**src/rtl/udp_fragment_slot_manager.sv**
```systemverilog
// rtl/udp_fragment_slot_manager.sv - UDP fragment reassembly slot lifecycle, timeout and drain arbitration
module udp_fragment_slot_manager #(
  parameter int          FRAGMENT_SLOTS   = 2,
  parameter logic [15:0] TIMEOUT_CYCLES   = 16'd1000,
  parameter logic [15:0] MAX_PACKET_BYTES = 16'd1500,
  localparam int         SLOT_W           = $clog2(FRAGMENT_SLOTS)
) (
  input  logic                         clock,
  input  logic                         reset_n,
  input  logic [FRAGMENT_SLOTS-1:0]    push_data_valid,
  input  logic [FRAGMENT_SLOTS-1:0]    push_data_last,
  input  logic [15:0]                  packet_id,
  input  logic                         drain_ready,
  input  logic                         drain_done,
  output logic [FRAGMENT_SLOTS-1:0]    fragment_slot_empty,
  output logic [FRAGMENT_SLOTS*16-1:0] fragment_slot_packet_id,
  output logic                         drain_valid,
  output logic [SLOT_W-1:0]            drain_slot,
  output logic [15:0]                  drain_length,
  output logic [FRAGMENT_SLOTS-1:0]    slot_timeout,
  output logic                         protocol_error
);

  typedef enum logic [1:0] {
    S_EMPTY,
    S_FILLING,
    S_COMPLETE,
    S_DRAINING
  } slot_state_t;

  localparam logic [15:0] IDLE_LIMIT = TIMEOUT_CYCLES - 16'd1;

  slot_state_t state_q    [FRAGMENT_SLOTS];
  slot_state_t state_d    [FRAGMENT_SLOTS];
  logic [15:0] pkt_id_q   [FRAGMENT_SLOTS];
  logic [15:0] pkt_id_d   [FRAGMENT_SLOTS];
  logic [15:0] byte_cnt_q [FRAGMENT_SLOTS];
  logic [15:0] byte_cnt_d [FRAGMENT_SLOTS];
  logic [15:0] idle_cnt_q [FRAGMENT_SLOTS];
  logic [15:0] idle_cnt_d [FRAGMENT_SLOTS];

  logic [FRAGMENT_SLOTS-1:0] timeout_d;
  logic                      perr_d;
  logic                      drain_accept;
  logic                      any_draining;
  logic                      grant_found;
  logic [SLOT_W-1:0]         grant_idx;
  logic [SLOT_W-1:0]         rr_ptr_q;
  logic [SLOT_W-1:0]         rr_next;

  assign drain_accept = drain_valid && drain_ready;

  always_comb begin : slot_next
    perr_d    = 1'b0;
    timeout_d = '0;
    for (int i = 0; i < FRAGMENT_SLOTS; i++) begin
      state_d[i]    = state_q[i];
      pkt_id_d[i]   = pkt_id_q[i];
      byte_cnt_d[i] = byte_cnt_q[i];
      idle_cnt_d[i] = idle_cnt_q[i];
      case (state_q[i])
        S_EMPTY: begin
          if (push_data_valid[i]) begin
            // A same-cycle last closes a one-byte packet immediately.
            state_d[i]    = push_data_last[i] ? S_COMPLETE : S_FILLING;
            pkt_id_d[i]   = packet_id;
            byte_cnt_d[i] = 16'd1;
            idle_cnt_d[i] = 16'd0;
          end else if (push_data_last[i]) begin
            perr_d = 1'b1;
          end
        end
        S_FILLING: begin
          if (push_data_valid[i]) begin
            if (byte_cnt_q[i] >= MAX_PACKET_BYTES) begin
              state_d[i]    = S_EMPTY;
              pkt_id_d[i]   = 16'd0;
              byte_cnt_d[i] = 16'd0;
              idle_cnt_d[i] = 16'd0;
              timeout_d[i]  = 1'b1;
            end else begin
              byte_cnt_d[i] = byte_cnt_q[i] + 16'd1;
              idle_cnt_d[i] = 16'd0;
              if (push_data_last[i]) state_d[i] = S_COMPLETE;
            end
          end else if (push_data_last[i]) begin
            state_d[i] = S_COMPLETE;
          end else if (idle_cnt_q[i] == IDLE_LIMIT) begin
            state_d[i]    = S_EMPTY;
            pkt_id_d[i]   = 16'd0;
            byte_cnt_d[i] = 16'd0;
            idle_cnt_d[i] = 16'd0;
            timeout_d[i]  = 1'b1;
          end else if (idle_cnt_q[i] != 16'hFFFF) begin
            idle_cnt_d[i] = idle_cnt_q[i] + 16'd1;
          end
        end
        S_COMPLETE: begin
          if (push_data_valid[i] || push_data_last[i]) perr_d = 1'b1;
          if (drain_accept && (int'(drain_slot) == i)) state_d[i] = S_DRAINING;
        end
        S_DRAINING: begin
          if (push_data_valid[i] || push_data_last[i]) perr_d = 1'b1;
          if (drain_done) begin
            state_d[i]    = S_EMPTY;
            pkt_id_d[i]   = 16'd0;
            byte_cnt_d[i] = 16'd0;
            idle_cnt_d[i] = 16'd0;
          end
        end
        default: state_d[i] = S_EMPTY;
      endcase
    end
  end

  // Round-robin scan of registered state, starting at the pointer.
  always_comb begin : rr_scan
    grant_found  = 1'b0;
    grant_idx    = '0;
    any_draining = 1'b0;
    for (int k = 0; k < FRAGMENT_SLOTS; k++) begin
      if (state_q[k] == S_DRAINING) any_draining = 1'b1;
      if (!grant_found && state_q[(int'(rr_ptr_q) + k) % FRAGMENT_SLOTS] == S_COMPLETE) begin
        grant_found = 1'b1;
        grant_idx   = SLOT_W'((int'(rr_ptr_q) + k) % FRAGMENT_SLOTS);
      end
    end
  end

  assign rr_next = (int'(grant_idx) == FRAGMENT_SLOTS - 1) ? '0 : grant_idx + 1'b1;

  always_comb begin : id_flatten
    fragment_slot_packet_id = '0;
    for (int i = 0; i < FRAGMENT_SLOTS; i++) begin
      fragment_slot_packet_id[i*16 +: 16] = pkt_id_q[i];
    end
  end

  always_ff @(posedge clock) begin
    if (!reset_n) begin
      for (int i = 0; i < FRAGMENT_SLOTS; i++) begin
        state_q[i]    <= S_EMPTY;
        pkt_id_q[i]   <= 16'd0;
        byte_cnt_q[i] <= 16'd0;
        idle_cnt_q[i] <= 16'd0;
      end
      fragment_slot_empty <= '1;
      slot_timeout        <= '0;
      protocol_error      <= 1'b0;
      drain_valid         <= 1'b0;
      drain_slot          <= '0;
      drain_length        <= 16'd0;
      rr_ptr_q            <= '0;
    end else begin
      for (int i = 0; i < FRAGMENT_SLOTS; i++) begin
        state_q[i]             <= state_d[i];
        pkt_id_q[i]            <= pkt_id_d[i];
        byte_cnt_q[i]          <= byte_cnt_d[i];
        idle_cnt_q[i]          <= idle_cnt_d[i];
        fragment_slot_empty[i] <= (state_d[i] == S_EMPTY);
      end
      slot_timeout   <= timeout_d;
      protocol_error <= perr_d;
      if (drain_accept) begin
        drain_valid <= 1'b0;
      end else if (!drain_valid && !any_draining && grant_found) begin
        drain_valid  <= 1'b1;
        drain_slot   <= grant_idx;
        drain_length <= byte_cnt_q[grant_idx];
        rr_ptr_q     <= rr_next;
      end
    end
  end

endmodule

```
**config.mk**
```make
export PLATFORM = asap7
export DESIGN_NAME = udp_fragment_slot_manager
export DESIGN_NICKNAME = d
export VERILOG_FILES = /design/src/rtl/udp_fragment_slot_manager.sv
export SDC_FILE = /design/constraint.sdc
export NUM_CORES = 1
export LEC_CHECK = 0
export ABC_AREA = 0
export BUFFER_PORTS_ARGS = -buffer_cell BUFx2_ASAP7_75t_R
export CELL_PAD_IN_SITES_DETAIL_PLACEMENT = 0
export CELL_PAD_IN_SITES_GLOBAL_PLACEMENT = 2
export CORE_ASPECT_RATIO = 1.1
export CORE_MARGIN = 0.75
export CORE_UTILIZATION = 34
export CORNER = WC
export CTS_BUF_LIST = BUFx8_ASAP7_75t_R BUFx16f_ASAP7_75t_R
export DETAILED_ROUTE_END_ITERATION = 8
export GPL_TIMING_DRIVEN = 0
export HOLD_SLACK_MARGIN = 5.0
export PLACE_DENSITY_LB_ADDON = 0.3
export SYNTH_ARGS = -nofsm -noshare
export SYNTH_HDL_FRONTEND = slang
export SYNTH_SLANG_ARGS = --single-unit
```
**constraint.sdc**
```tcl
# times in ps, capacitances in fF
create_clock -name clock -period 490 [get_ports clock]
set_input_delay 98 -clock clock [delete_from_list [all_inputs] [get_ports clock]]
set_output_delay 98 -clock clock [all_outputs]
set_load 2 [all_outputs]
```
**asap7_excerpts/config.mk**
```make
# Some lines of asap7/config.mk
# A value set with ?= is a default, which the design's own settings replace.
export DONT_USE_CELLS          = *x1p*_ASAP7* *xp*_ASAP7*
export DONT_USE_CELLS          += SDF* ICG*
export IO_PLACER_H             ?= M4
export IO_PLACER_V             ?= M5
export PLACE_DENSITY ?= 0.60
export MIN_ROUTING_LAYER       ?= M2
export MIN_CLK_ROUTING_LAYER   ?= M4
export MAX_ROUTING_LAYER       ?= M7
```
**asap7_excerpts/tech.lef**
```lef
# Some lines of asap7/lef/asap7_tech_1x_201209.lef
LAYER M1
  TYPE ROUTING ;
  DIRECTION VERTICAL ;
  PITCH 0.036 ;
  WIDTH 0.018 ;
END M1
LAYER M2
  TYPE ROUTING ;
  DIRECTION HORIZONTAL ;
  WIDTH 0.018 ;
  PITCH 0.045 0.036 ;
END M2
LAYER M3
  TYPE ROUTING ;
  DIRECTION VERTICAL ;
  PITCH 0.036 ;
  WIDTH 0.018 ;
END M3
LAYER M4
  TYPE ROUTING ;
  DIRECTION HORIZONTAL ;
  PITCH 0.048 ;
  WIDTH 0.024 ;
END M4
LAYER M5
  TYPE ROUTING ;
  DIRECTION VERTICAL ;
  PITCH 0.048 ;
  WIDTH 0.024 ;
END M5
LAYER M6
  TYPE ROUTING ;
  DIRECTION HORIZONTAL ;
  PITCH 0.064 ;
  WIDTH 0.032 ;
END M6
LAYER M7
  TYPE ROUTING ;
  DIRECTION VERTICAL ;
  PITCH 0.064 ;
  WIDTH 0.032 ;
  TYPE ROUTING ;
  DIRECTION VERTICAL ;
END M7
# Some lines of asap7/lef/asap7sc7p5t_28_R_1x_220121a.lef
SITE asap7sc7p5t
  CLASS CORE ;
  SIZE 0.054 BY 0.270 ;
END asap7sc7p5t
```
**asap7_excerpts/setRC.tcl**
```tcl
# Some lines of asap7/setRC.tcl
# Resistance in kohm and capacitance in fF, per um of wire. Final timing uses extracted values instead.
set_layer_rc -layer M2 -resistance 4.62311E-02 -capacitance 1.84542E-01
set_layer_rc -layer M3 -resistance 3.63251E-02 -capacitance 1.53955E-01
set_layer_rc -layer M4 -resistance 2.03083E-02 -capacitance 1.89434E-01
set_layer_rc -layer M5 -resistance 1.93005E-02 -capacitance 1.71593E-01
set_layer_rc -layer M6 -resistance 1.18619E-02 -capacitance 1.76146E-01
set_layer_rc -layer M7 -resistance 1.25311E-02 -capacitance 1.47030E-01
set_wire_rc -signal -resistance 3.23151E-02 -capacitance 1.73323E-01
set_wire_rc -clock -resistance 5.13971E-02 -capacitance 1.44549E-01
```
**asap7_excerpts/cells.lib**
```liberty
/* Excerpt of the cell library that the flow read, with its values unchanged. It holds, for a
   selection of cell families, the type with the most instances after synthesis of run 1. Some cells
   of the worst setup path after layout of run 1 are included. Some of that path's arcs have their
   delay table, with only the index points near the path's slews and loads. All files have the units
   and conditions of the first. Everything else is left out. */
/* asap7/lib/NLDM/asap7sc7p5t_AO_RVT_SS_nldm_211120.lib.gz */
library (asap7sc7p5t_AO_RVT_SS_nldm_211120) {
  delay_model : table_lookup;
  capacitive_load_unit (1,ff);
  leakage_power_unit : "1pW";
  time_unit : "1ps";
  voltage_unit : "1V";
  nom_temperature : 100;
  nom_voltage : 0.63;
  operating_conditions (PVT_0P63V_100C) {
    process : 1;
    temperature : 100;
    voltage : 0.63;
  }
  cell (AO32x1_ASAP7_75t_R) {
    area : 0.11664;
    leakage_power () {
      value : 1602.66;
    }
    pin (Y) {
      direction : output;
      function : "(A1 * A2 * A3) + (B1 * B2)";
    }
    pin (A1) {
      direction : input;
      capacitance : 0.466978;
    }
    pin (A2) {
      direction : input;
      capacitance : 0.382854;
    }
    pin (A3) {
      direction : input;
      capacitance : 0.431154;
    }
    pin (B1) {
      direction : input;
      capacitance : 0.415392;
    }
    pin (B2) {
      direction : input;
      capacitance : 0.373094;
    }
  }
}
/* asap7/lib/NLDM/asap7sc7p5t_INVBUF_RVT_SS_nldm_220122.lib.gz */
library (asap7sc7p5t_INVBUF_RVT_SS_nldm_211120) {
  lu_table_template (delay_template_7x7_x1) {
    variable_1 : input_net_transition;
    variable_2 : total_output_net_capacitance;
  }
  cell (BUFx2_ASAP7_75t_R) {
    area : 0.0729;
    leakage_power () {
      value : 1885.9;
    }
    pin (Y) {
      direction : output;
      function : "A";
    }
    pin (A) {
      direction : input;
      capacitance : 0.5065;
    }
  }
  cell (BUFx3_ASAP7_75t_R) {
    area : 0.08748;
    pin (Y) {
      direction : output;
      function : "A";
      timing () {
        related_pin : "A";
        timing_sense : positive_unate;
        timing_type : combinational;
        cell_fall (delay_template_7x7_x1) {
          index_1 ("20, 40");
          index_2 ("1.44, 2.88");
          values ( \
            "30.0864, 33.4763", \
            "37.0392, 40.4033" \
          );
        }
      }
    }
    pin (A) {
      direction : input;
      capacitance : 0.587707;
    }
  }
  cell (INVx1_ASAP7_75t_R) {
    area : 0.04374;
    leakage_power () {
      value : 707.158;
    }
    pin (Y) {
      direction : output;
      function : "!A";
    }
    pin (A) {
      direction : input;
      capacitance : 0.578766;
    }
  }
}
/* asap7/lib/NLDM/asap7sc7p5t_OA_RVT_SS_nldm_211120.lib.gz */
library (asap7sc7p5t_OA_RVT_SS_nldm_211120) {
  lu_table_template (delay_template_7x7_x1) {
    variable_1 : input_net_transition;
    variable_2 : total_output_net_capacitance;
  }
  cell (OA21x2_ASAP7_75t_R) {
    area : 0.10206;
    pin (Y) {
      direction : output;
      function : "(A1 * B) + (A2 * B)";
      timing () {
        related_pin : "A1";
        timing_sense : positive_unate;
        timing_type : combinational;
        cell_fall (delay_template_7x7_x1) {
          index_1 ("5, 10, 20");
          index_2 ("1.44, 2.88");
          values ( \
            "36.3496, 41.6444", \
            "37.5927, 42.8843", \
            "39.8877, 45.1951" \
          );
        }
      }
    }
    pin (A1) {
      direction : input;
      capacitance : 0.513005;
    }
    pin (A2) {
      direction : input;
      capacitance : 0.542924;
    }
    pin (B) {
      direction : input;
      capacitance : 0.531608;
    }
  }
}
/* asap7/lib/NLDM/asap7sc7p5t_SEQ_RVT_SS_nldm_220123.lib */
library (asap7sc7p5t_SEQ_RVT_SS_nldm_220123) {
  lu_table_template (delay_template_7x7) {
    variable_1 : input_net_transition;
    variable_2 : total_output_net_capacitance;
  }
  cell (DFFHQNx1_ASAP7_75t_R) {
    area : 0.2916;
    leakage_power () {
      value : 3148.24;
    }
    pin (QN) {
      direction : output;
      function : "IQN";
      timing () {
        related_pin : "CLK";
        timing_sense : non_unate;
        timing_type : rising_edge;
        cell_fall (delay_template_7x7) {
          index_1 ("20, 40");
          index_2 ("0.72, 1.44");
          values ( \
            "74.375, 82.6789", \
            "81.2066, 89.5065" \
          );
        }
      }
    }
    pin (CLK) {
      direction : input;
      capacitance : 0.446638;
    }
    pin (D) {
      direction : input;
      capacitance : 0.524726;
    }
    ff (IQN,IQNN) {
      clocked_on : "CLK";
      next_state : "!D";
    }
  }
}
/* asap7/lib/NLDM/asap7sc7p5t_SIMPLE_RVT_SS_nldm_211120.lib.gz */
library (asap7sc7p5t_SIMPLE_RVT_SS_nldm_211120) {
  lu_table_template (delay_template_7x7_x1) {
    variable_1 : input_net_transition;
    variable_2 : total_output_net_capacitance;
  }
  cell (AND2x4_ASAP7_75t_R) {
    area : 0.1458;
    pin (Y) {
      direction : output;
      function : "(A * B)";
      timing () {
        related_pin : "B";
        timing_sense : positive_unate;
        timing_type : combinational;
        cell_fall (delay_template_7x7_x1) {
          index_1 ("10, 20, 40");
          index_2 ("2.88, 5.76, 11.52");
          values ( \
            "28.8199, 33.4569, 41.3343", \
            "32.4194, 37.0414, 44.9391", \
            "39.4953, 43.9945, 51.88" \
          );
        }
      }
    }
    pin (A) {
      direction : input;
      capacitance : 0.952813;
    }
    pin (B) {
      direction : input;
      capacitance : 0.914873;
    }
  }
  cell (OR3x1_ASAP7_75t_R) {
    area : 0.08748;
    leakage_power () {
      value : 1201.74;
    }
    pin (Y) {
      direction : output;
      function : "(A) + (B) + (C)";
      timing () {
        related_pin : "A";
        timing_sense : positive_unate;
        timing_type : combinational;
        cell_fall (delay_template_7x7_x1) {
          index_1 ("5, 10, 20, 40");
          index_2 ("2.88, 5.76, 11.52");
          values ( \
            "54.8203, 70.3233, 98.9317", \
            "55.5728, 71.062, 99.6926", \
            "57.772, 73.2835, 101.901", \
            "63.2867, 78.7947, 107.433" \
          );
        }
      }
    }
    pin (A) {
      direction : input;
      capacitance : 0.549179;
    }
    pin (B) {
      direction : input;
      capacitance : 0.510903;
    }
    pin (C) {
      direction : input;
      capacitance : 0.511424;
    }
  }
  cell (OR4x1_ASAP7_75t_R) {
    area : 0.10206;
    pin (Y) {
      direction : output;
      function : "(A) + (B) + (C) + (D)";
      timing () {
        related_pin : "B";
        timing_sense : positive_unate;
        timing_type : combinational;
        cell_fall (delay_template_7x7_x1) {
          index_1 ("20, 40, 80");
          index_2 ("0.72, 1.44, 2.88");
          values ( \
            "56.2461, 62.5703, 72.6589", \
            "60.2463, 66.5584, 76.6712", \
            "68.0551, 74.5163, 84.7357" \
          );
        }
      }
    }
    pin (A) {
      direction : input;
      capacitance : 0.553988;
    }
    pin (B) {
      direction : input;
      capacitance : 0.50988;
    }
    pin (C) {
      direction : input;
      capacitance : 0.505853;
    }
    pin (D) {
      direction : input;
      capacitance : 0.524946;
    }
  }
}
```
Word-level counts from Yosys, hierarchy flattened. Memory sizes are Yosys's and may differ from the RTL's. A register that Yosys moved wholly into a read port is not among the register bits. Index checks and enable logic that the tools add are counted.

Bits in registers: 8. Bits in latches: 0. RAM bits: 100. Memory bits (read-only): 0. Input port bits: 24. Output and inout bits: 55. Logic and storage cells: 161. Memories kept: 4.

Add/subtract/negate cells: 6. Multiply operators: 0. Div/mod/pow operators: 0. Magnitude comparators: 2. Equal/unequal tests: 12. Shift operators: 0. Multiplexer cells: 97. Bitwise gates (word level): 11. Reduce and logical (&&, ||, !) cells: 22.

Memory list: byte_cnt_q (words 2, bits a word 16, rd ports 3, clocked after memory_dff 1, wr ports 2, line 37) `logic [15:0] byte_cnt_q [FRAGMENT_SLOTS];`; idle_cnt_q (words 2, bits a word 16, rd ports 2, clocked after memory_dff 0, wr ports 2, line 39) `logic [15:0] idle_cnt_q [FRAGMENT_SLOTS];`; pkt_id_q (words 2, bits a word 16, rd ports 2, clocked after memory_dff 0, wr ports 2, line 35) `logic [15:0] pkt_id_q [FRAGMENT_SLOTS];`; state_q (words 2, bits a word 2, rd ports 4, clocked after memory_dff 1, wr ports 2, line 33) `slot_state_t state_q [FRAGMENT_SLOTS];`.

Operators by type and width (number): 16-bit 2-to-1 mux (42); 16-bit case mux with 3 select lines (6); 16-bit by 1-bit adder with 16-bit output (second input constant) (4); 2-bit 2-to-1 mux (20); 16-bit by 10-bit equality test with 1-bit output (second input constant) (2); 16-bit by 11-bit >= comparator with 1-bit output (second input constant) (2); 16-bit inequality test (second input constant) (2); 1-bit 2-to-1 mux (25); 2-bit case mux with 4 select lines (2); 2-bit equality test (second input constant) (6); 2-bit zero test (4); 1-bit bitwise OR (8); 1-bit logical AND (6); 2-bit AND reduction (3); 2-bit OR reduction (3); 2-bit by 1-bit equality test with 1-bit output (second input constant) (2); 1-bit zero test (4); 1-bit case mux with 2 select lines (2); 1-bit inverter (3); 1-bit adder (second input constant) (2); 1-bit logical OR (2).

Longest topological paths before layout. Gate-level depths: netlist of run 1.

Word-level depth: 9. Depth in mapped cells: 9. Mapped depth without buffers: 6.

Worst setup path after synthesis of run 1. No wires, ideal clock.

Kind: register to register. Start: mem idle_cnt_q[1][2] (netlist: idle_cnt_q[0][18]). End: mem idle_cnt_q[1][1] (netlist: idle_cnt_q[0][17]). Setup time: 27.3 ps. Arrival time: 475.0 ps. Data required time: 462.7 ps. Setup slack: -12.3 ps. Cell stages (with the launch flop): 8. Buffers on the path: 1. Clock period less this slack: 502.3 ps. Cells stage by stage: DFFHQNx1 -> OR5x2 -> OR4x1 -> OR4x1 -> NAND2x1 -> AO21x1 -> AO32x1 -> BUFx3.

RTL lines (line): start, declared (39).

Cells and area after synthesis of run 1, for the excerpt's cell types.
Cells by type: DFFHQNx1 (number 110, area of all instances 32.076 µm²); INVx1 (number 92, area of all instances 4.024 µm²); BUFx2 (number 83, area of all instances 6.051 µm²); OR3x1 (number 41, area of all instances 3.587 µm²); AO32x1 (number 40, area of all instances 4.666 µm²); OA21x2 (number 32, area of all instances 3.266 µm²); OR4x1 (number 17, area of all instances 1.735 µm²); BUFx3 (number 4, area of all instances 0.350 µm²); types not in the excerpt (25) (number 274, area of all instances 27.454 µm²); all cells (number 693, area of all instances 83.208 µm²).

Slew, load and delay along the final worst setup path of run 1. With extracted wires. A load is pins plus wire; the timer also models wire resistance, so a delay can differ from the table's value at that load.

Kind: register to register. Launch clock arrival: 80.4 ps.

Arcs: DFFHQNx1 (arc CLK to QN, edge in and out rise to fall, wire delay to the input 0.0 ps, input transition 31.4 ps, load capacitance 1.32 fF, arc delay 85.2 ps, arrival at the output 165.5 ps); BUFx3 (arc A to Y, edge in and out fall to fall, wire delay to the input 0.1 ps, input transition 38.3 ps, load capacitance 2.45 fF, arc delay 38.7 ps, arrival at the output 204.3 ps); OR5x2 (arc C to Y, edge in and out fall to fall, wire delay to the input 0.2 ps, input transition 16.4 ps, load capacitance 1.40 fF, arc delay 85.2 ps, arrival at the output 289.8 ps); OR4x1 (arc B to Y, edge in and out fall to fall, wire delay to the input 0.2 ps, input transition 31.7 ps, load capacitance 1.44 fF, arc delay 64.8 ps, arrival at the output 354.8 ps); BUFx3 (arc A to Y, edge in and out fall to fall, wire delay to the input 0.1 ps, input transition 30.0 ps, load capacitance 2.79 fF, arc delay 36.6 ps, arrival at the output 391.4 ps); OR3x1 (arc A to Y, edge in and out fall to fall, wire delay to the input 0.3 ps, input transition 17.4 ps, load capacitance 2.89 fF, arc delay 57.1 ps, arrival at the output 448.8 ps); AND3x4 (arc A to Y, edge in and out fall to fall, wire delay to the input 0.3 ps, input transition 40.9 ps, load capacitance 3.67 fF, arc delay 49.4 ps, arrival at the output 498.5 ps); AND2x4 (arc B to Y, edge in and out fall to fall, wire delay to the input 0.6 ps, input transition 21.0 ps, load capacitance 0.60 fF, arc delay 29.1 ps, arrival at the output 528.2 ps); OA21x2 (arc A1 to Y, edge in and out fall to fall, wire delay to the input 0.0 ps, input transition 9.6 ps, load capacitance 0.57 fF, arc delay 34.3 ps, arrival at the output 562.5 ps).

Arrival time: 562.5 ps. Data required time: 568.7 ps. Setup slack: 6.1 ps.

==> impl_metrics.toml, run 1 <==
[cts]
numCtsBuffers = 9
htreeDepth = 3
cts.path.max_buffers = 2
cts_tree = "done"
clk_latency_ps = 82
cts.sinks = 110
ctsRootBufferMaster = "BUFx8"
clkTransAtPathRegs_ps = 31

[power]
vdd_drop_max_uv = 1927
pwr_density_cell_nw_per_um2 = 6113
leakagePower_nw = 1331

[final_layout]
fill_cells = 1268
diodes = 0
fin_nets = 852
seq_area_um2 = 32.08
drive_above_1_share_pct = 40.94
multiInputGateArea_um2 = 40.44
syn_to_final_growth_pct = 19.45

[grt]
grt_pass1_wl_um = 2998
grt_max_degree = 20
grtUsageTotal_pct = 8.000
grt_pass1_vias = 5987
grt_overflow = 0

[detailed_routing]
viasPerCell = 6.788
dr_total_vias = 6469
wl_um = 1923
firstDrtPassIters = 4
drc = 0
initialDrtViolationCount = 102
drt.antenna.violating_nets = 0
wl_per_cell_um = 2.018

[synth]
synth_largest_area_cell = "DFFHQNx1"
synth_fa_ha_area_share_pct = 0
synthArstFlopShare_pct = 0
yosysMostFrequentCell = "DFFHQNx1"
ys_types = 33
ys.flop_type = "DFFHQNx1"
synth_commonest_cells = "110 x DFFHQNx1, 92 x INVx1, 83 x BUFx2, 41 x OR3x1"
synthCells = 693
yosysWarnings = 1
synth_comb_area_leader = "simple AND/OR/NAND/NOR gates"
yosysSeqAreaShare_pct = 38.55
synth-simple-area-share_pct = 25.06
ys_ff_latch = 110
synthXorXnorAreaFrac_pct = 1.349
syn_area_um2 = 83.21
synth_compound_area_share_pct = 21.62
yosysTopAreaCellShare_pct = 38.55
postSynthAreaPerCell_um2 = 0.1201
synthTopCellsByArea = "DFFHQNx1 39%, BUFx2 7.3%, AO32x1 5.6%, INVx1 4.8%, OR3x1 4.3%"

[setup_path]
max_stage_delay_ps = 85
start_kind = "register"
crit_path_cell_trace = "BUFx3 -> OR5x2 -> OR4x1 -> BUFx3 -> OR3x1 -> AND3x4 -> AND2x4 -> OA21x2"
crit_path_end_kind = "register"
arrival_ps = 563
crit_fanout = 5
critical_path_required_ps = 569
crit_top_cell = "BUFx3"
worstSetupPathType = "register to register"
slowest_stage = "OR5x2"

[timing]
drv_slew = 0
max_freq_mhz = 2067
post-route-min-period_ps = 483.9
finalSetupViolCount = 0
setup_tns_ps = 0
finalHoldViolCount = 0
relSlewSlack_pct = 54.55
skew_ps = 6.713
period_share_pct = 98.75
rsz0062_at_grt = "yes"
setup_slack_ps = 6.137
tightest_slew_ps = 145.4

[floorplanning]
rows = 60
die_h_um = 17.91
die_width_um = 16.42
die_area_um2 = 293.9
start_util_pct = 34.46
core_area_um2 = 241.4
ios = 79

[outcome]
outcome = "complete, no violations"

[run]
maxCapViolations = 0

[place]
pre_cts_slack_ps = -45.35
io_buffers = 71
hpwl_um = 1396
place_congestion = 0.5431

[min_path]
hp-class = "primary input to register"
[where the power goes]
part           leakage [nW]  internal (mW)  switching (mW)  total [mW]
Clock                  52.8         0.0760          0.0778       0.154
Sequential              289          0.248          0.0117       0.260
Combinational           989         0.0935          0.0997       0.194
Total                  1330          0.417           0.189       0.608
[per-stage QoR]
step                      std cells  area [µm²]  hold WS (ps)  total power [mW]  util [%]
after global routing            953       99.39         53.81            0.6291     41.17
final                           953       99.39         55.99            0.6076     41.17
after CTS                       941       98.04         52.87            0.6089     40.60
after floorplan                 697       83.38         90.48            0.4130         -
after global placement          888       92.06         97.08            0.4551     38.13
after detailed placement        888       92.06         98.95            0.4562     38.13
[timing repair]
action / 4_1_cts / 5_1_grt
cloned: 0 / 0
gates resized for setup: 10 / 10
endpoints found under the hold margin: 0 / 0
setup endpoints to repair: 44 / 47
pin swaps: 5 / 15
hold buffers: 0 / 0
setup buffers: 37 / 15
[state kept, by name (all words and copies together), names as in the netlist, 2 cells and up, named ones only]
signal / count
idle_cnt_q: 32
byte_cnt_q: 22
pkt_id_q: 32
fragment_slot_empty: 2
drain_length: 11
slot_timeout: 2
state_q: 4
[placed cells by master (no fill, tap or decap), types with 2 or more instances in the layout]
| cell | count |
|---|---|
| OA21x2 | 32 |
| AND2x2 | 26 |
| NOR2x1 | 20 |
| TIELOx1 | 5 |
| AO21x1 | 33 |
| OR3x1 | 40 |
| XOR2x2 | 7 |
| OR4x1 | 17 |
| AO21x2 | 2 |
| NAND2x1 | 36 |
| BUFx8 | 10 |
| AND4x1 | 12 |
| AND5x1 | 4 |
| OR2x2 | 13 |
| BUFx5 | 2 |
| AO32x1 | 40 |
| BUFx6f | 5 |
| INVx1 | 92 |
| BUFx3 | 12 |
| AND3x1 | 39 |
| OR5x1 | 6 |
| OA211x2 | 21 |
| NOR3x1 | 2 |
| OR5x2 | 2 |
| INVx6 | 3 |
| AND2x4 | 2 |
| AOI21x1 | 12 |
| BUFx2 | 192 |
| OAI21x1 | 20 |
| DFFHQNx1 | 110 |
| AOI211x1 | 3 |
| BUFx16f | 2 |
[layout make-up]
type / count / area share, %
Multi-Input combinational cell: 398 / 40.69
Sequential cell: 110 / 32.27
Timing Repair Buffer: 123 / 9.168
Buffer: 89 / 7.115
Inverter: 92 / 4.049
Tap cell: 120 / 3.521
Clock buffer: 11 / 2.230
Clock inverter: 5 / 0.7335
Tie cell: 5 / 0.2200
[logic make-up (layout without fill, tap and decap cells)]
family | after synthesis | in the layout
other cells | 1 | 5
flops | 110 | 110
simple gates | 226 | 226
xor+xnor | 7 | 7
compound gates | 165 | 165
buf+inv | 184 | 320
[layer usage]
layer  up-vias  global-route usage [%]  wire [µm]
M7           -                       0          0
M6           0                       0          0
M1        2615                       -          -
M3         309                   15.56        907
M2        3507                   18.47        784
M4          38                   3.358        200
M5           0                   1.746         31
[critical path: cells and delay by family (launching register included)]
family | cells | cell delay [ps]
AND/OR/NAND/NOR | 5 | 286
flip-flops | 1 | 85
buffers and inverters | 2 | 75
AO/OA/AOI/OAI | 1 | 34
[final timing paths]
path	cells past startpoint	start	slack [ps]	to
worst max-delay path	8	idle_cnt_q[0][21]	6	idle_cnt_q[0][16]
worst min-delay path	3	drain_ready	56	drain_valid
worst max register to register	8	idle_cnt_q[0][21]	6	idle_cnt_q[0][16]
worst min register to register	1	byte_cnt_q[0][10]	100	byte_cnt_q[0][10]
No activity file was read; power rests on OpenSTA's default activity.
==> run 2: changes to the inputs <==
--- a/config.mk
+++ b/config.mk
@@ -5,7 +5,7 @@
 export SDC_FILE = /design/constraint.sdc
 export NUM_CORES = 1
 export LEC_CHECK = 0
-export ABC_AREA = 0
+export ABC_AREA = 1
 export BUFFER_PORTS_ARGS = -buffer_cell BUFx2_ASAP7_75t_R
 export CELL_PAD_IN_SITES_DETAIL_PLACEMENT = 0
 export CELL_PAD_IN_SITES_GLOBAL_PLACEMENT = 2
==> impl_metrics.toml, run 2 <==
[outcome]
outcome = "complete, no violations"

[cts]
cts.path.max_buffers = 2
numCtsBuffers = 9
clkTransAtPathRegs_ps = 32
htreeDepth = 3
cts.sinks = 110
cts_tree = "done"
ctsRootBufferMaster = "BUFx8"
clk_latency_ps = 84

[final_layout]
diodes = 0
post-route-cell-area_um2 = 116.1
drive_above_1_share_pct = 28.98
layout_common_cells = "144 x BUFx2, 139 x INVx1, 123 x NAND2x1"
syn_to_final_growth_pct = 16.66
final_common_cell = "BUFx2"
reg_top3 = "idle_cnt_q: 32 flops, pkt_id_q: 32 flops, byte_cnt_q: 22 flops"
fin_nets = 1007
final_util_pct = 40.08

[synth]
synthArstFlopShare_pct = 0
ys_types = 32
ys.flop_type = "DFFHQNx1"
synth-simple-area-share_pct = 29.52
synthCells = 854
yosysMostFrequentCell = "INVx1"
synth_fa_ha_area_share_pct = 0
yosysSeqAreaShare_pct = 32.23
synthXorXnorAreaFrac_pct = 3.384
synthTopCellsByArea = "DFFHQNx1 32%, NAND2x1 11%, AOI21x1 9.8%, INVx1 6.4%, NOR2x1 5.4%"
synth_commonest_cells = "145 x INVx1, 126 x NAND2x1, 110 x DFFHQNx1, 84 x AOI21x1, 61 x NOR2x1"
postSynthAreaPerCell_um2 = 0.1165
yosysTopAreaCellShare_pct = 32.23
synth_largest_area_cell = "DFFHQNx1"
yosysWarnings = 1
syn_area_um2 = 99.52
ys_ff_latch = 110
synth_comb_area_leader = "simple AND/OR/NAND/NOR gates"
synth_compound_area_share_pct = 24.63

[power]
power.share.clock_pct = 24.5
swShare_pct = 34.45
seq_power_share_pct = 42.4
pwr_density_cell_nw_per_um2 = 5179
p_int_mw = 0.3927
power.switching_mw = 0.2071
vdd_drop_max_uv = 2604
combPwrFrac_pct = 33.1
leakagePower_nw = 1399

[floorplanning]
die_area_um2 = 346.3
die_h_um = 19.44
rows = 66
core_area_um2 = 289.6
ios = 79
die_width_um = 17.81
start_util_pct = 34.36

[detailed_routing]
firstDrtPassIters = 3
wl_per_cell_um = 1.903
dr_total_vias = 7025
wl_um = 2130
drc = 0
wl_m3_um = 1076
drt-m2-wl_um = 934
drt.antenna.violating_nets = 0
initialDrtViolationCount = 104
wl_m4_um = 67
viasPerCell = 6.278

[grt]
grt_pass1_wl_um = 3368
grt_max_degree = 19
grt_overflow = 0
grtUsageTotal_pct = 7.525
grt_pass1_vias = 6732

[timing]
drv_slew = 0
finalSetupViolCount = 0
setup_slack_ps = 18.46
finalHoldViolCount = 0
tightest_slew_ps = 116.8
skew_ps = 7.196
relSlewSlack_pct = 63.50
max_freq_mhz = 2121
post-route-min-period_ps = 471.5
period_share_pct = 96.23

[place]
placed_area_um2 = 108.9
hpwl_um = 1599
place_congestion = 0.5470
io_buffers = 73
pre_cts_slack_ps = -62.68

[setup_path]
max_stage_delay_ps = 102
crit_path_cell_trace = "BUFx3 -> INVx3 -> BUFx2 -> NOR2x1 -> NAND2x1 -> AND2x2 -> AOI21x1 -> BUFx2 -> OA211x2 -> BUFx2"
path_delay_family = "buffers and inverters"
path_depth = 10
arrival_ps = 535
crit_top_cell = "BUFx2"
critical_path_required_ps = 554
crit_path_end_kind = "register"
crit_fanout = 10
r2r-end = "drain_valid"
path_buf_inv = 5
slowest_stage = "DFFHQNx1"
crit_path_end = "drain_valid"
crit_path_start = "state_q[0][0]"
rrSetupSlack_ps = 18
reg2reg_depth = 10
worstSetupPathType = "register to register"
start_kind = "register"
rr_startpoint = "state_q[0][0]"

[run]
maxCapViolations = 0

[min_path]
hp-class = "primary input to register"
-- run 2: logic make-up after synthesis --
family	Yosys count
other	1
buffers and inverters	195
AND/OR/NAND/NOR	315
AO/OA/AOI/OAI	212
flip-flops	110
XOR/XNOR	21
-- run 2: timing repair --
item / CTS / global route
setup endpoints to repair: 57 / 65
pin swaps: 5 / 5
setup buffers: 17 / 23
resized for setup: 10 / 13
gates cloned: 0 / 1
endpoints found under the hold margin: 0 / 0
hold buffers: 0 / 0
-- run 2: worst min path at each step --
stage | start | to | cells after the start | slack [ps]
global route | packet_id[7] | pkt_id_q[0][7] | 4 | 63
finish | packet_id[9] | pkt_id_q[0][9] | 4 | 66
CTS | packet_id[6] | pkt_id_q[0][6] | 4 | 63
floorplan | drain_length[0] | drain_length[0] | 1 | 86
detailed placement | drain_length[2] | drain_length[2] | 1 | 90
global placement | drain_length[2] | drain_length[2] | 1 | 90
-- run 2: power by group through the flow --
stage / Combinational, mW / Sequential [mW] / Clock (mW)
after detailed placement: 0.189 / 0.264 / 0
final: 0.199 / 0.255 / 0.147
after floorplan: 0.146 / 0.261 / 0
after global placement: 0.189 / 0.264 / 0
after CTS: 0.197 / 0.255 / 0.150
after global routing: 0.211 / 0.256 / 0.156
-- run 2: metrics by stage --
stage | hold slack (ps) | setup TNS [ps] | instances | total power [mW]
final | 65.74 | 0 | 1119 | 0.6012
after global routing | 63.41 | -0.8711 | 1119 | 0.6229
after CTS | 63.08 | 0 | 1095 | 0.6020
after detailed placement | 89.53 | -2443 | 1063 | 0.4523
after global placement | 89.78 | -2499 | 1063 | 0.4525
after floorplan | 86.05 | 0 | 858 | 0.4073
-- run 2: per-layer routing --
layer	global-route usage, %	share of wire (%)	vias up
M7	0	0	-
M2	17.44	44	3800
M3	15.75	51	192
M1	-	-	2968
M6	0	0	0
M5	1.790	2.4	0
M4	1.304	3.1	65
-- run 2: worst min-delay path, stage by stage --
cell     delay (ps)
BUFx2            26
INVx1            11
OR3x1            24
AOI21x1          13
-- run 2: cell type report --
type                    count  area [µm²]
plain buffers              46       3.747
clock buffers              11       2.070
clock inverters             4       1.021
fillers                  1570       173.5
inverters                 149       6.678
multi-input cells         548       57.94
flip-flops and latches    110       32.08
well taps                 132       3.849
tie cells                   5      0.2187
repair buffers            114       8.500
==> run 3: changes to the inputs <==
--- a/config.mk
+++ b/config.mk
@@ -7,17 +7,15 @@
 export LEC_CHECK = 0
 export ABC_AREA = 1
 export BUFFER_PORTS_ARGS = -buffer_cell BUFx2_ASAP7_75t_R
-export CELL_PAD_IN_SITES_DETAIL_PLACEMENT = 0
-export CELL_PAD_IN_SITES_GLOBAL_PLACEMENT = 2
 export CORE_ASPECT_RATIO = 1.1
 export CORE_MARGIN = 0.75
-export CORE_UTILIZATION = 34
+export CORE_UTILIZATION = 49
 export CORNER = WC
 export CTS_BUF_LIST = BUFx8_ASAP7_75t_R BUFx16f_ASAP7_75t_R
 export DETAILED_ROUTE_END_ITERATION = 8
 export GPL_TIMING_DRIVEN = 0
 export HOLD_SLACK_MARGIN = 5.0
-export PLACE_DENSITY_LB_ADDON = 0.3
+export PLACE_DENSITY_LB_ADDON = 0.12
 export SYNTH_ARGS = -nofsm -noshare
 export SYNTH_HDL_FRONTEND = slang
 export SYNTH_SLANG_ARGS = --single-unit
==> impl_metrics.toml, run 3 (synthesized netlist as in run 2, its figures left out) <==
[setup_path]
r2r-end = "idle_cnt_q[0][24]"
start_kind = "register"
crit_path_end_kind = "register"
worstSetupPathType = "register to register"
rr_startpoint = "idle_cnt_q[0][17]"
critical_path_required_ps = 548
rrSetupSlack_ps = 22
reg2reg_depth = 10
crit_fanout = 10
arrival_ps = 525

[min_path]
hp-class = "primary input to register"
hold-path-endpoint = "pkt_id_q[0][12]"
min_path_cells = 4
hold_start = "packet_id[12]"

[detailed_routing]
drc = 0
initialDrtViolationCount = 137
dr_total_vias = 6920
wl_per_cell_um = 1.745
wl_m4_um = 79
drt-m2-wl_um = 793
wl_um = 1904
drt.antenna.violating_nets = 0
wl_m3_um = 976
firstDrtPassIters = 4
viasPerCell = 6.343

[timing]
setup_slack_ps = 22.34
skew_ps = 5.947
max_freq_mhz = 2138
finalSetupViolCount = 0
period_share_pct = 95.44
tightest_slew_ps = 114.9
post-route-min-period_ps = 467.7
relSlewSlack_pct = 64.10
drv_slew = 0
finalHoldViolCount = 0

[final_layout]
layout_common_cells = "141 x BUFx2, 140 x INVx1, 122 x NAND2x1"
fill_cells = 1186
final_common_cell = "BUFx2"
drive_above_1_share_pct = 28.54
fin_nets = 1000
seq_area_um2 = 32.08
syn_to_final_growth_pct = 14.88
instances_no_fill = 1091
multiInputGateArea_um2 = 58.00
final_util_pct = 56.81
reg_top3 = "idle_cnt_q: 32 flops, pkt_id_q: 32 flops, byte_cnt_q: 22 flops"
diodes = 0
post-route-cell-area_um2 = 114.3

[place]
placed_area_um2 = 108.2
place_congestion = 0.5625
dp.cells = 1041
io_buffers = 73
hpwl_um = 1419
pre_cts_slack_ps = -52.21

[run]
maxCapViolations = 0

[floorplanning]
die_width_um = 15.09
die_area_um2 = 248.2
ios = 79
rows = 55
core_area_um2 = 201.3
die_h_um = 16.45
start_util_pct = 49.45

[cts]
cts.sinks = 110
clkTransAtPathRegs_ps = 31
htreeDepth = 3
hold_buffers = 0
numCtsBuffers = 9
clk_latency_ps = 81
cts_tree = "done"
cts.path.max_buffers = 2
ctsRootBufferMaster = "BUFx8"

[power]
leakagePower_nw = 1386
pwr_density_cell_nw_per_um2 = 5226
p_total_mw = 0.5975
vdd_drop_max_uv = 1734

[grt]
grt_pass1_vias = 6583
grt_overflow = 0
grt_pass1_wl_um = 3079
grtUsageTotal_pct = 9.639
grt_max_degree = 18

[outcome]
outcome = "complete, no violations"
## run 3: stage by stage
stage / hold slack [ps] / TNS [ps]
global route: 65.86 / -0.9656
CTS: 65.04 / 0
global placement: 89.51 / -1991
detailed placement: 90.03 / -2043
finish: 66.41 / 0
floorplan: 86.05 / 0
## run 3: worst max-delay path by stage
stage | to | cells past startpoint | slack (ps) | start
after detailed placement | idle_cnt_q[0][25] | 10 | -52 | push_data_valid[1]
after global routing | pkt_id_q[0][11] | 10 | -1 | byte_cnt_q[0][3]
after floorplan | idle_cnt_q[0][10] | 9 | 14 | idle_cnt_q[0][4]
final | idle_cnt_q[0][24] | 10 | 22 | idle_cnt_q[0][17]
after global placement | byte_cnt_q[0][4] | 9 | -52 | state_q[0][0]
after CTS | byte_cnt_q[0][4] | 9 | 0.4 | idle_cnt_q[0][0]
## run 3: critical path: stages, from the launching register on
cell and delay, ps:
DFFHQNx1 97, NOR2x1 31, AND2x2 43, AND3x1 28, BUFx3 38, NAND3x1 52
NOR2x1 32, AOI21x1 30, BUFx4f 51, NAND2x1 21, AOI21x1 19
## run 3: timing repair
item | CTS | global route
setup endpoints to repair | 54 | 69
gates resized for setup | 10 | 11
setup buffers | 14 | 20
pin swaps | 5 | 6
## run 3: cell type report
| cell class | count | area share, % |
|---|---|---|
| clock buffers | 12 | 1.964 |
| multi-input cells | 548 | 50.73 |
| well taps | 110 | 2.805 |
| plain buffers | 46 | 3.252 |
| repair buffers | 107 | 6.912 |
| inverters | 149 | 5.828 |
| clock inverters | 4 | 0.2678 |
| flip-flops and latches | 110 | 28.05 |
| tie cells | 5 | 0.1913 |
## run 3: layer usage
metal	GRT usage [%]	share of wire [%]	up-vias
M4	1.965	4.1	68
M3	20.86	51	202
M5	2.193	2.9	0
M1	-	-	2955
M6	0	0	0
M7	0	0	-
M2	21.56	42	3695
## run 3: where the power goes
group,internal [mW],switching [mW]
Sequential,0.243,0.0116
Combinational,0.0789,0.116
Clock,0.0733,0.0731
Total,0.395,0.201
